<file path="src/rtl/step_ctrl.sv">
// Single-step/run controller: gates soc progress through a registered cpu_en; STEP N yields exactly N enable cycles.
// cpu_en rises the cycle after a command is accepted; while busy only HALT is accepted, other commands stall.
module step_ctrl #(
    parameter int CNT_W         = 32,
    parameter int DEFAULT_STEPS = 100,
    parameter bit START_RUNNING = 1'b0
) (
    input  logic             clk,
    input  logic             rst_n,
    input  logic             cmd_valid,
    output logic             cmd_ready,
    input  logic [1:0]       cmd_op,
    input  logic [CNT_W-1:0] cmd_steps,
    input  logic             brk,
    output logic             cpu_en,
    output logic             busy,
    output logic             done,
    output logic [CNT_W-1:0] remaining,
    output logic [CNT_W-1:0] cycle_count,
    output logic [1:0]       halt_cause
);

    typedef enum logic [1:0] {
        S_IDLE = 2'd0,
        S_STEP = 2'd1,
        S_RUN  = 2'd2
    } state_t;

    localparam logic [1:0] OP_NOP  = 2'b00;
    localparam logic [1:0] OP_STEP = 2'b01;
    localparam logic [1:0] OP_RUN  = 2'b10;
    localparam logic [1:0] OP_HALT = 2'b11;

    localparam logic [1:0] CAUSE_COUNT = 2'b01;
    localparam logic [1:0] CAUSE_BRK   = 2'b10;
    localparam logic [1:0] CAUSE_HALT  = 2'b11;

    localparam state_t RST_STATE = START_RUNNING ? S_RUN : S_IDLE;
    localparam logic [CNT_W-1:0] DEF_STEPS = CNT_W'(DEFAULT_STEPS);

    state_t           state, state_nxt;
    logic [CNT_W-1:0] remaining_nxt;
    logic [1:0]       halt_cause_nxt;
    logic             done_nxt;
    logic             cmd_acc;

    assign busy      = (state != S_IDLE);
    assign cmd_ready = (state == S_IDLE) | (cmd_op == OP_HALT);
    assign cmd_acc   = cmd_valid & cmd_ready;

    // Stop-cause priority on a single edge: HALT command, then breakpoint, then count exhausted.
    always_comb begin
        state_nxt      = state;
        remaining_nxt  = remaining;
        halt_cause_nxt = halt_cause;
        done_nxt       = 1'b0;
        case (state)
            S_IDLE: begin
                if (cmd_acc) begin
                    case (cmd_op)
                        OP_STEP: begin
                            state_nxt     = S_STEP;
                            remaining_nxt = (cmd_steps == '0) ? DEF_STEPS : cmd_steps;
                        end
                        OP_RUN:  state_nxt = S_RUN;
                        OP_NOP,
                        OP_HALT: state_nxt = S_IDLE;
                        default: state_nxt = S_IDLE;
                    endcase
                end
            end
            S_STEP, S_RUN: begin
                if (cmd_acc && (cmd_op == OP_HALT)) begin
                    state_nxt      = S_IDLE;
                    remaining_nxt  = '0;
                    halt_cause_nxt = CAUSE_HALT;
                    done_nxt       = 1'b1;
                end else if (brk && cpu_en) begin
                    state_nxt      = S_IDLE;
                    remaining_nxt  = '0;
                    halt_cause_nxt = CAUSE_BRK;
                    done_nxt       = 1'b1;
                end else if (state == S_STEP) begin
                    remaining_nxt = remaining - CNT_W'(1);
                    if (remaining == CNT_W'(1)) begin
                        state_nxt      = S_IDLE;
                        halt_cause_nxt = CAUSE_COUNT;
                        done_nxt       = 1'b1;
                    end
                end
            end
            default: begin
                state_nxt     = S_IDLE;
                remaining_nxt = '0;
            end
        endcase
    end

    always_ff @(posedge clk or negedge rst_n) begin
        if (!rst_n) begin
            state       <= RST_STATE;
            cpu_en      <= START_RUNNING;
            remaining   <= '0;
            cycle_count <= '0;
            done        <= 1'b0;
            halt_cause  <= 2'b00;
        end else begin
            state      <= state_nxt;
            cpu_en     <= (state_nxt != S_IDLE);
            remaining  <= remaining_nxt;
            done       <= done_nxt;
            halt_cause <= halt_cause_nxt;
            if (cpu_en) begin
                cycle_count <= cycle_count + CNT_W'(1);
            end
        end
    end

endmodule

</file>
<file path="config.mk">
export PLATFORM = asap7
export DESIGN_NAME = step_ctrl
export DESIGN_NICKNAME = d
export VERILOG_FILES = /design/src/rtl/step_ctrl.sv
export SDC_FILE = /design/constraint.sdc
export NUM_CORES = 1
export LEC_CHECK = 0
export BUFFER_PORTS_ARGS = -buffer_cell BUFx2_ASAP7_75t_R
export CAP_MARGIN = 25
export CORE_MARGIN = 0.75
export CORE_UTILIZATION = 60
export CORNER = TC
export DETAILED_ROUTE_END_ITERATION = 16
export GPL_TIMING_DRIVEN = 0
export PLACE_DENSITY = 0.88
export SLEW_MARGIN = 40
export SYNTH_ARGS = -nofsm -noshare
export SYNTH_HDL_FRONTEND = slang
export SYNTH_SLANG_ARGS = --single-unit
</file>
<file path="constraint.sdc">
# times in ps, capacitances in fF
create_clock -name clk -period 500 [get_ports clk]
set_input_delay 50 -clock clk [delete_from_list [all_inputs] [get_ports clk]]
set_output_delay 50 -clock clk [all_outputs]
set_load 2 [all_outputs]
</file>
Yosys cells after proc, flatten, opt, wreduce, memory -nomap -nowiden. Index checks and enable logic that the tools add are counted.

Flip-flop bits (word level): 70. Bits in latches: 0. Bits in writable memories: 0. Memory bits (read-only): 0. Input port bits: 38. Output and inout bits: 70. Memories kept: 0.

Add/subtract/negate cells: 2. Multiply operators: 0. Div/mod/pow operators: 0. $lt $le $gt $ge: 0. Equality and inequality tests: 9. Shift operators: 0. Muxes and demuxes: 23. Bitwise logic cells: 2. Reduce and logical (&&, ||, !) cells: 13.

Operators with widths (number): 2-to-1 mux 32 bit (6); case mux 32 bit (2 select lines) (1); adder 32 x 1 -> 32 bit, second input constant (1); equality test 32 x 1 -> 1 bit, second input constant (1); zero test 32 bit (1); subtractor 32 x 1 -> 32 bit, second input constant (1); 2-to-1 mux 2 bit (9); equality test 2 bit, second input constant (3); case mux 2 bit (3 select lines) (1); AND reduction 3 bit (2); nonzero test 3 bit (2); 2-to-1 mux 1 bit (5); equality test 2 x 1 -> 1 bit, second input constant (2); zero test 2 bit (2); inequality test 4 bit, second input constant (1); case mux 2 bit (2 select lines) (1); nonzero test 2 bit (2); OR reduction 2 bit (2); logical AND 1 bit (2); inequality test 2 x 1 -> 1 bit, second input constant (1); inequality test 2 bit, second input constant (1); AND 1 bit (1); OR 1 bit (1).

Logic depth before layout (Yosys ltp). Gate-level depths: netlist of the first run.

Word-level depth: 7. Mapped depth: 8.

Least setup slack after synthesis of the first run. No wires, ideal clock.

Path type: reg2reg. From: register cpu_en. To: register cycle_count[27]. Arrival time: 319.5 ps. Required time: 473.5 ps. Path slack: 154.1 ps. Stages on the path, launching flop included: 8. Buffers on the path: 1. Clock period less this slack: 345.9 ps. Cells stage by stage: DFFASRHQNx1 > OR5x1 > OR3x2 > OR3x1 > BUFx3 > OR3x1 > OR3x1 > XNOR2x1.

RTL lines: start, declared (RTL line 15) `output logic cpu_en,`; start signal, assigned (RTL line 109) `cpu_en <= (state_nxt != S_IDLE);`; end signal, assigned (RTL line 114) `cycle_count <= cycle_count + CNT_W'(1);`; end, declared (RTL line 19) `output logic [CNT_W-1:0] cycle_count,`.

==> results.toml, run 1 <==
[logic_synthesis]
ys_top_cells_by_area = "DFFASRHQNx1 43%, AO21x1 5.6%, XNOR2x2 5.5%"
syn_inst = 439
synth_top_area_cell = "DFFASRHQNx1"
synth.avg_cell_area_um2 = 0.139
synth_top_area_share_pct = 43.4
netlist_area_um2 = 61.1
ys_types = 30
synth_warnings = 1
ys_seq_area_share_pct = 43.4
ys_ff_latch = 70

[critical_path]
cp_data_required_time_ps = 549
max_stage_delay_ps = 81
rr_worst_depth = 7
cp-end-kind = "flip-flop"
slowest_stage = "DFFASRHQNx1"
crit_buf_inv = 1
arrival_ps = 427
startpoint_type = "flip-flop"
crit_family = "simple AND/OR/NAND/NOR gates"
crit_path_cell_trace = "OR5x1 -> OR3x2 -> OR3x1 -> BUFx3 -> OR5x1 -> NOR2x1 -> XNOR2x2"
crit_top_cell = "OR5x1"
path_max_fanout = 8
critPathKind = "flip-flop to flip-flop"
cp.depth = 7

[route]
drt-pass1-iter-count = 4
vias = 5215
drc = 0
wire_per_inst_um = 2.07
drtAntennaViolNets = 0
totalWireLength_um = 1470
drt-vias-per-instance = 7.36
drt_iter0_markers = 188

[global_routing]
first_global_vias = 4974
grt_max_degree = 30
grt_usage_pct = 13.6
overflow = 0
grt_first_pass_wirelength_um = 2390

[clocking]
cts_resized = 0
cts.clk_slew.worst_paths_ps = 37
cts_hold_buf = 2
cts_setup_buffers = 0
clock_path_buffers = 2
cts_num_sinks = 70
clkLatencyLatePin_ps = 66
cts_root_buf = "BUFx2"
h-tree-depth = 3
cts_buffers = 9
cts_tree = "built"

[floorplanning]
dieHeight_um = 11.6
io-pin-count = 108
std_cell_rows = 37
fp.dieW_um = 11.6
start_util_pct = 60.9
core-area_um2 = 100
dieArea_um2 = 134

[sta]
slew_headroom_pct = 77.7
hold_violations = 0
rsz0062_at_grt = "false"
maxSlewViolCount = 0
fmax_mhz = 2650
skew_ps = 6.11
setup_tns_ps = 0
setup-violations-final = 0
post-route-min-period_ps = 377
tightest_slew_ps = 71.3
fin_crit_sh_pct = 75.5

[layout]
final_cell_area_um2 = 76.2
finalCoreUtilization_pct = 76.0
synthToLayoutAreaGrowth_pct = 24.7
n_antenna_cell = 0
layout_common_cells = "133 x BUFx2, 74 x INVx1, 70 x DFFASRHQNx1, 70 x TIEHIx1, 39 x AO21x1"
final_layout_size_suffix_gt1_share_pct = 32.9
final_nets = 668
final_common_cell = "BUFx2"

[status]
outcome = "complete, no violations"

[power]
p_leak_nw = 53.4
power.density_nw_per_um2 = 10400
vdd_ir_drop_max_mv = 3.39

[placement]
place.gp.congestion = 0.539
dp_hpwl_um = 1130
numPortBuffers = 107
dpl-instance-area_um2 = 74.8

[job]
drv_cap = 0

[min_path]
min_path_type = "input pin to async pin"
==> kinds of logic (layout without fill, tap and decap cells) <==
family | Yosys count | count (layout) | synth area share, %
AOI/OAI and AO/OA | 123 | 123 | 22.1
xor gates and xnor gates | 26 | 26 | 6.89
buffers and inverters | 95 | 222 | 7.99
DFF | 70 | 70 | 43.4
other | 1 | 70 | 0.0716
and+or+nand+nor | 124 | 124 | 19.5
==> cells in the mapped netlist (all sizes together) <==
master     instances
AOI21             13
OR3               18
AO32              22
OA211              1
AND2              19
NAND2              6
DFFASRHQN         70
OA21               2
AOI22              1
AO22              20
XOR2               2
XNOR2             24
AND4              19
OR2               13
BUF               21
TIEHI              1
OAI21             25
NOR2               4
INV               74
OR5                5
OR4               10
AND3              19
AND5              11
AO21              39
==> through the flow <==
stage	instances	hold WS [ps]	power [mW]	setup slack, ps
after floorplan	508	28.8	0.582	154
after global placement	689	71.2	0.690	140
after detailed placement	691	54.1	0.699	131
after CTS	709	10.0	0.789	124
after global routing	709	4.94	0.821	114
final	709	10.7	0.794	123
==> sequential cells by signal (all words and copies together) (netlist names) <==
name,cells
remaining,32
cycle_count,32
halt_cause,2
cpu_en,1
state,2
done,1
==> per-layer routing <==
metal  wire [um]  vias up  global-route usage (%)
M7             0        -                       0
M6             2        0                       0
M5            64        3                    4.85
M4           235       87                    4.38
M3           730      560                    27.9
M2           438     2701                    29.6
M1             -     1864                       -
==> worst paths after layout <==
path	startpoint	end	slack, ps
max reg2reg	cpu_en	cycle_count[31]	123
max	cpu_en	cycle_count[31]	123
min in group clk	cmd_steps[0]	remaining[0]	14
min	rst_n	cycle_count[20]	11
max in group asynchronous	rst_n	cycle_count[15]	452
min reg2reg	cycle_count[24]	cycle_count[24]	70
==> tightest hold or removal path, stage by stage <==
cell	delay, ps
BUFx2	13
BUFx3	21
BUFx16f	25
==> where the power goes <==
| part | total, mW | internal, mW | leakage [nW] | switching (mW) |
|---|---|---|---|---|
| Combinational | 0.440 | 0.194 | 41.0 | 0.246 |
| Sequential | 0.261 | 0.200 | 11.1 | 0.0603 |
| Clock | 0.0927 | 0.0313 | 1.38 | 0.0614 |
| Total | 0.794 | 0.426 | 53.4 | 0.368 |
==> layout make-up <==
cell class	instances	area, um^2
Tie cell	70	3.06
Multi-Input combinational cell	273	29.7
Inverter	74	3.24
Clock inverter	5	0.408
Sequential cell	70	26.5
Tap cell	74	2.16
Timing Repair Buffer	111	8.60
Fill cell	548	24.1
Buffer	21	1.65
Clock buffer	11	0.904
No activity file was read; power rests on OpenSTA's default activity.
==> inputs of run 2 (changes only) <==
--- a/config.mk
+++ b/config.mk
@@ -5,14 +5,15 @@
 export SDC_FILE = /design/constraint.sdc
 export NUM_CORES = 1
 export LEC_CHECK = 0
+export ABC_AREA = 1
 export BUFFER_PORTS_ARGS = -buffer_cell BUFx2_ASAP7_75t_R
 export CAP_MARGIN = 25
 export CORE_MARGIN = 0.75
-export CORE_UTILIZATION = 60
+export CORE_UTILIZATION = 52
 export CORNER = TC
 export DETAILED_ROUTE_END_ITERATION = 16
 export GPL_TIMING_DRIVEN = 0
-export PLACE_DENSITY = 0.88
+export PLACE_DENSITY = 0.79
 export SLEW_MARGIN = 40
 export SYNTH_ARGS = -nofsm -noshare
 export SYNTH_HDL_FRONTEND = slang
==> constraint.sdc (replaced) <==
# times in ps, capacitances in fF
create_clock -name clk -period 344 [get_ports clk]
set_input_delay 34.4 -clock clk [delete_from_list [all_inputs] [get_ports clk]]
set_output_delay 34.4 -clock clk [all_outputs]
set_load 2 [all_outputs]
==> results.toml, run 2 <==
[floorplanning]
std_cell_rows = 45
fp.dieW_um = 13.7
dieHeight_um = 13.7
dieArea_um2 = 188
io-pin-count = 108
start_util_pct = 52.3
core-area_um2 = 148

[global_routing]
grt_use_m3_pct = 25.5
first_global_vias = 5845
grt_max_degree = 71
grt_usage_pct = 11.4
gr-usage-m4_pct = 3.05
grt_first_pass_wirelength_um = 2770
overflow = 0
m2_usage_pct = 23.5
top_usage_layer = "M3"

[placement]
dpl-instance-area_um2 = 91.0
dp_hpwl_um = 1350
numPortBuffers = 107
place.gp.congestion = 0.575
dpl.cell_count = 858

[route]
drt-vias-per-instance = 6.52
drt_iter0_markers = 129
wire_per_inst_um = 1.89
drt-pass1-iter-count = 6
totalWireLength_um = 1700
vias = 5879
drc = 0
drtAntennaViolNets = 0

[logic_synthesis]
syn_inst = 592
synth.avg_cell_area_um2 = 0.131
ys_top_cells_by_area = "DFFASRHQNx1 34%, NAND2x1 9.5%, NOR2x1 7.8%"
synth_top_area_share_pct = 34.2
ys.flop_type = "DFFASRHQNx1"
ys_ff_latch = 70
synth_top_area_cell = "DFFASRHQNx1"
netlist_area_um2 = 77.6
synth_warnings = 1
synth.most_common_cell = "NAND2x1"
ys_types = 34
ys_top_cells_by_count = "84 x NAND2x1, 83 x INVx1, 70 x DFFASRHQNx1"
async_flop_share_pct = 100
ys_seq_area_share_pct = 34.2

[layout]
final_layout_size_suffix_gt1_share_pct = 32.4
final_cell_area_um2 = 95.4
finalNonFillerCells = 902
reg_top3 = "cycle_count x32, remaining x32"
synthToLayoutAreaGrowth_pct = 23.0
n_antenna_cell = 0
final_nets = 845
final_common_cell = "BUFx2"
fillCellCount = 790
layout_common_cells = "133 x BUFx2, 84 x NAND2x1, 83 x INVx1"
finalCoreUtilization_pct = 64.3

[power]
clockPowerShare_pct = 11.6
p_leak_nw = 66.2
combPwrFrac_pct = 61.3
switching_power_mw = 0.766
internal-power_mw = 0.761
vdd_ir_drop_max_mv = 4.73
power.density_nw_per_um2 = 16000
total_power_mw = 1.53
swShare_pct = 50.1
pwr-share-seq_pct = 27.0

[clocking]
h-tree-depth = 3
cts_tree = "built"
cts_num_sinks = 70
clkLatencyLatePin_ps = 65
clock_path_buffers = 2
cts_root_buf = "BUFx4"
cts.clk_slew.worst_paths_ps = 26
cts_buffers = 9

[sta]
maxSlewViolCount = 0
skew_ps = 4.91
hold_violations = 0
fmax_mhz = 2970
setup-violations-final = 0
tightest_slew_ps = 69.2
setup_tns_ps = 0
rsz0062_at_grt = "false"
post-route-min-period_ps = 337
slew_headroom_pct = 78.4
fin_crit_sh_pct = 98.0

[critical_path]
crit_buf_inv = 3
path_max_fanout = 19
startpoint_type = "flip-flop"
critPathKind = "flip-flop to output port"
cp-end-kind = "output port"
max_stage_delay_ps = 81
cp_data_required_time_ps = 310
crit_path_cell_trace = "NAND2x2 -> INVx2 -> BUFx4f -> AO21x1 -> BUFx2"
arrival_ps = 303
slowest_stage = "DFFASRHQNx1"
crit_family = "buffers and inverters"

[job]
drv_cap = 0

[min_path]
min_path_type = "input pin to async pin"

[status]
outcome = "complete, no violations"
-- run 2: changes by cell type after synthesis, sizes merged, moves of 16 or more --
cell / before / now
XNOR2: 24 / 1
AO21: 39 / 21
NAND2: 6 / 95
INV: 74 / 90
XOR2: 2 / 25
NOR2: 4 / 77
AO32: 22 / 0
AO22: 20 / 1
AOI21: 13 / 41
NAND3: 0 / 17
-- run 2: power by group through the flow --
| stage | Clock (mW) | Combinational (mW) | Sequential (mW) |
|---|---|---|---|
| after floorplan | 0 | 0.746 | 0.403 |
| after global placement | 0 | 0.911 | 0.416 |
| after detailed placement | 0 | 0.924 | 0.418 |
| after CTS | 0.179 | 0.929 | 0.412 |
| after global routing | 0.187 | 0.976 | 0.419 |
| final | 0.178 | 0.937 | 0.413 |
-- run 2: path summary, 6_finish.rpt --
kind                                from              to  cells after the start  slack [ps]
min in group clk            cmd_steps[3]    remaining[3]                      4           7
max in group asynchronous          rst_n   remaining[25]                      5         252
setup / recovery                state[0]       cmd_ready                      5           7
hold reg to reg            halt_cause[0]   halt_cause[0]                      1          56
hold / removal                     rst_n  cycle_count[7]                      3           2
setup reg to reg            remaining[7]   remaining[25]                      8          30
-- run 2: repair_timing --
| action | CTS | global route |
|---|---|---|
| hold endpoints to repair | 25 | 18 |
| endpoints found under the setup margin | 1 | 1 |
| setup buffers | 0 | 1 |
| resized for setup | 2 | 0 |
| hold buffers | 25 | 1 |
-- run 2: per-layer routing --
metal / part of all wire [%] / wire (um) / vias to the layer above
M6: 0 / 0 / 0
M4: 8.9 / 152 / 82
M2: 35 / 588 / 3183
M3: 53 / 907 / 363
M5: 3.3 / 56 / 0
M1: - / - / 2251
M7: 0 / 0 / -
-- run 2: cell type report --
| cell class | count | area (um^2) | area share [%] |
|---|---|---|---|
| clock buffers | 11 | 1.33 | 1.39 |
| flip-flops and latches | 70 | 26.5 | 27.8 |
| plain buffers | 14 | 1.74 | 1.82 |
| multi-input cells | 416 | 45.1 | 47.2 |
| repair buffers | 136 | 10.4 | 10.9 |
| inverters | 90 | 4.17 | 4.37 |
| well taps | 90 | 2.62 | 2.75 |
| tie cells | 70 | 3.06 | 3.21 |
| clock inverters | 5 | 0.481 | 0.504 |
-- run 2: worst min-delay path, cell delays in order --
cell and delay [ps]:
BUFx2 13, BUFx2 15, BUFx4 37
-- run 2: cells by family (layout without fill, tap and decap cells) --
group,after synthesis,after routing,share of synthesized area (%)
and+or+nand+nor,276,276,35.9
AOI/OAI and AO/OA,114,114,16.8
buffers and inverters,105,256,7.65
DFF,70,70,34.2
xor gates and xnor gates,26,26,5.38
other,1,70,0.0564
-- run 2: stage by stage --
step                      hold slack (ps)  setup slack [ps]
after floorplan                      13.2              62.0
after global placement               56.7              32.0
after detailed placement             57.4              26.2
after CTS                            5.64              5.56
after global routing                0.482             0.429
final                                2.21              6.84
==> inputs of run 3 (changes only) <==
--- a/config.mk
+++ b/config.mk
@@ -13,7 +13,7 @@
 export CORNER = TC
 export DETAILED_ROUTE_END_ITERATION = 16
 export GPL_TIMING_DRIVEN = 0
-export PLACE_DENSITY = 0.79
+export PLACE_DENSITY = 0.84
 export SLEW_MARGIN = 40
 export SYNTH_ARGS = -nofsm -noshare
 export SYNTH_HDL_FRONTEND = slang
==> results.toml, run 3 (same netlist as run 2, synthesis figures left out) <==
[floorplanning]
std_cell_rows = 45
io-pin-count = 108
dieArea_um2 = 188
fp.dieW_um = 13.7
dieHeight_um = 13.7
start_util_pct = 52.3
core-area_um2 = 148

[sta]
fmax_mhz = 3130
fin_crit_sh_pct = 93.0
post-route-min-period_ps = 320
rsz0062_at_grt = "false"
setup-violations-final = 0
slew_headroom_pct = 68.4
maxSlewViolCount = 0
tightest_slew_ps = 101
skew_ps = 4.62
hold_violations = 0
setup_tns_ps = 0

[critical_path]
path_max_fanout = 25
crit_buf_inv = 2
cp_data_required_time_ps = 391
r2r_end = "remaining[25]"
max_stage_delay_ps = 82
cp-end-kind = "flip-flop"
critPathKind = "flip-flop to flip-flop"
r2r-start = "state[0]"
rr_worst_depth = 7
slowest_stage = "DFFASRHQNx1"
crit_path_cell_trace = "NAND2x2 -> INVx3 -> NAND2x2 -> AND2x4 -> BUFx12f -> AOI21x1 -> AOI21x1"
startpoint_type = "flip-flop"
arrival_ps = 367
crit_family = "simple AND/OR/NAND/NOR gates"
r2r_slack_ps = 24

[layout]
layout_common_cells = "134 x BUFx2, 84 x NAND2x1, 83 x INVx1"
reg_top3 = "cycle_count x32, remaining x32"
final_layout_size_suffix_gt1_share_pct = 32.3
final_nets = 844
synthToLayoutAreaGrowth_pct = 22.7
final_common_cell = "BUFx2"
n_antenna_cell = 0
finalCoreUtilization_pct = 64.2

[clocking]
clkLatencyLatePin_ps = 66
cts_num_sinks = 70
cts_root_buf = "BUFx4"
clock_path_buffers = 2
cts.clk_slew.worst_paths_ps = 26
cts_buffers = 9
cts_tree = "built"
h-tree-depth = 3

[route]
drc = 0
drt_iter0_markers = 162
wire_per_inst_um = 1.88
drt-pass1-iter-count = 4
drt-vias-per-instance = 6.66
vias = 6005
totalWireLength_um = 1700
drtAntennaViolNets = 0

[min_path]
hold_end = "state[0]"
min_path_cells = 3
min-delay-start = "cmd_op[1]"
min_path_type = "input pin to flip-flop"

[global_routing]
grt_max_degree = 71
first_global_vias = 5732
overflow = 0
grt_usage_pct = 11.2
grt_first_pass_wirelength_um = 2730

[power]
vdd_ir_drop_max_mv = 4.29
p_leak_nw = 65.9
total_power_mw = 1.51
power.density_nw_per_um2 = 15800

[placement]
place.gp.congestion = 0.571
numPortBuffers = 107
dp_hpwl_um = 1330

[status]
outcome = "complete, no violations"

[job]
drv_cap = 0
## run 3: worst max path at each step
stage,startpoint,endpoint,slack [ps],depth (start not counted)
after floorplan,remaining[0],remaining[23],62,8
final,state[0],remaining[25],24,7
after global routing,state[0],remaining[25],16,7
after detailed placement,state[0],cmd_ready,30,6
after global placement,state[0],cmd_ready,35,6
after CTS,state[0],remaining[25],8,7
## run 3: metal layers
layer	up-vias	routed length, um	GRT usage (%)
M6	0	0	0
M2	3264	562	23.5
M5	2	63	3.76
M1	2249	-	-
M3	408	895	24.4
M7	-	0	0
M4	82	175	2.40
## run 3: area by class of cell
class / count / area (um^2)
Tap cell: 90 / 2.62
Timing Repair Buffer: 136 / 10.4
Multi-Input combinational cell: 416 / 45.1
Clock inverter: 6 / 0.539
Sequential cell: 70 / 26.5
Clock buffer: 10 / 1.12
Inverter: 90 / 4.18
Buffer: 13 / 1.62
Fill cell: 754 / 53.1
Tie cell: 70 / 3.06
## run 3: power breakdown
group	switching (mW)	total [mW]	internal [mW]
clock network	0.0991	0.167	0.0679
registers	0.106	0.412	0.307
logic	0.557	0.929	0.372
## run 3: worst reg2reg max path: cells and delay by family (launching register included)
kind / cells / stage delay [ps]
AOI/OAI and AO/OA: 2 / 29
DFF: 1 / 82
and+or+nand+nor: 3 / 121
buffers and inverters: 2 / 70
## run 3: through the flow
step	hold WS [ps]	setup slack (ps)	instances	area (um^2)
2_1_floorplan	13.2	62.0	661	80.6
3_3_place_gp	56.7	34.5	858	91.0
3_5_place_dp	58.9	30.2	858	91.0
4_1_cts	1.53	7.99	896	94.3
5_1_grt	5.38	15.5	901	95.2
6_report	5.57	24.2	901	95.2
## run 3: repair_timing
action | CTS | global route
hold buffers | 24 | 3
setup endpoints to repair | 1 | 24
setup buffers | 0 | 0
resized for setup | 0 | 1
endpoints found under the hold margin | 24 | 28
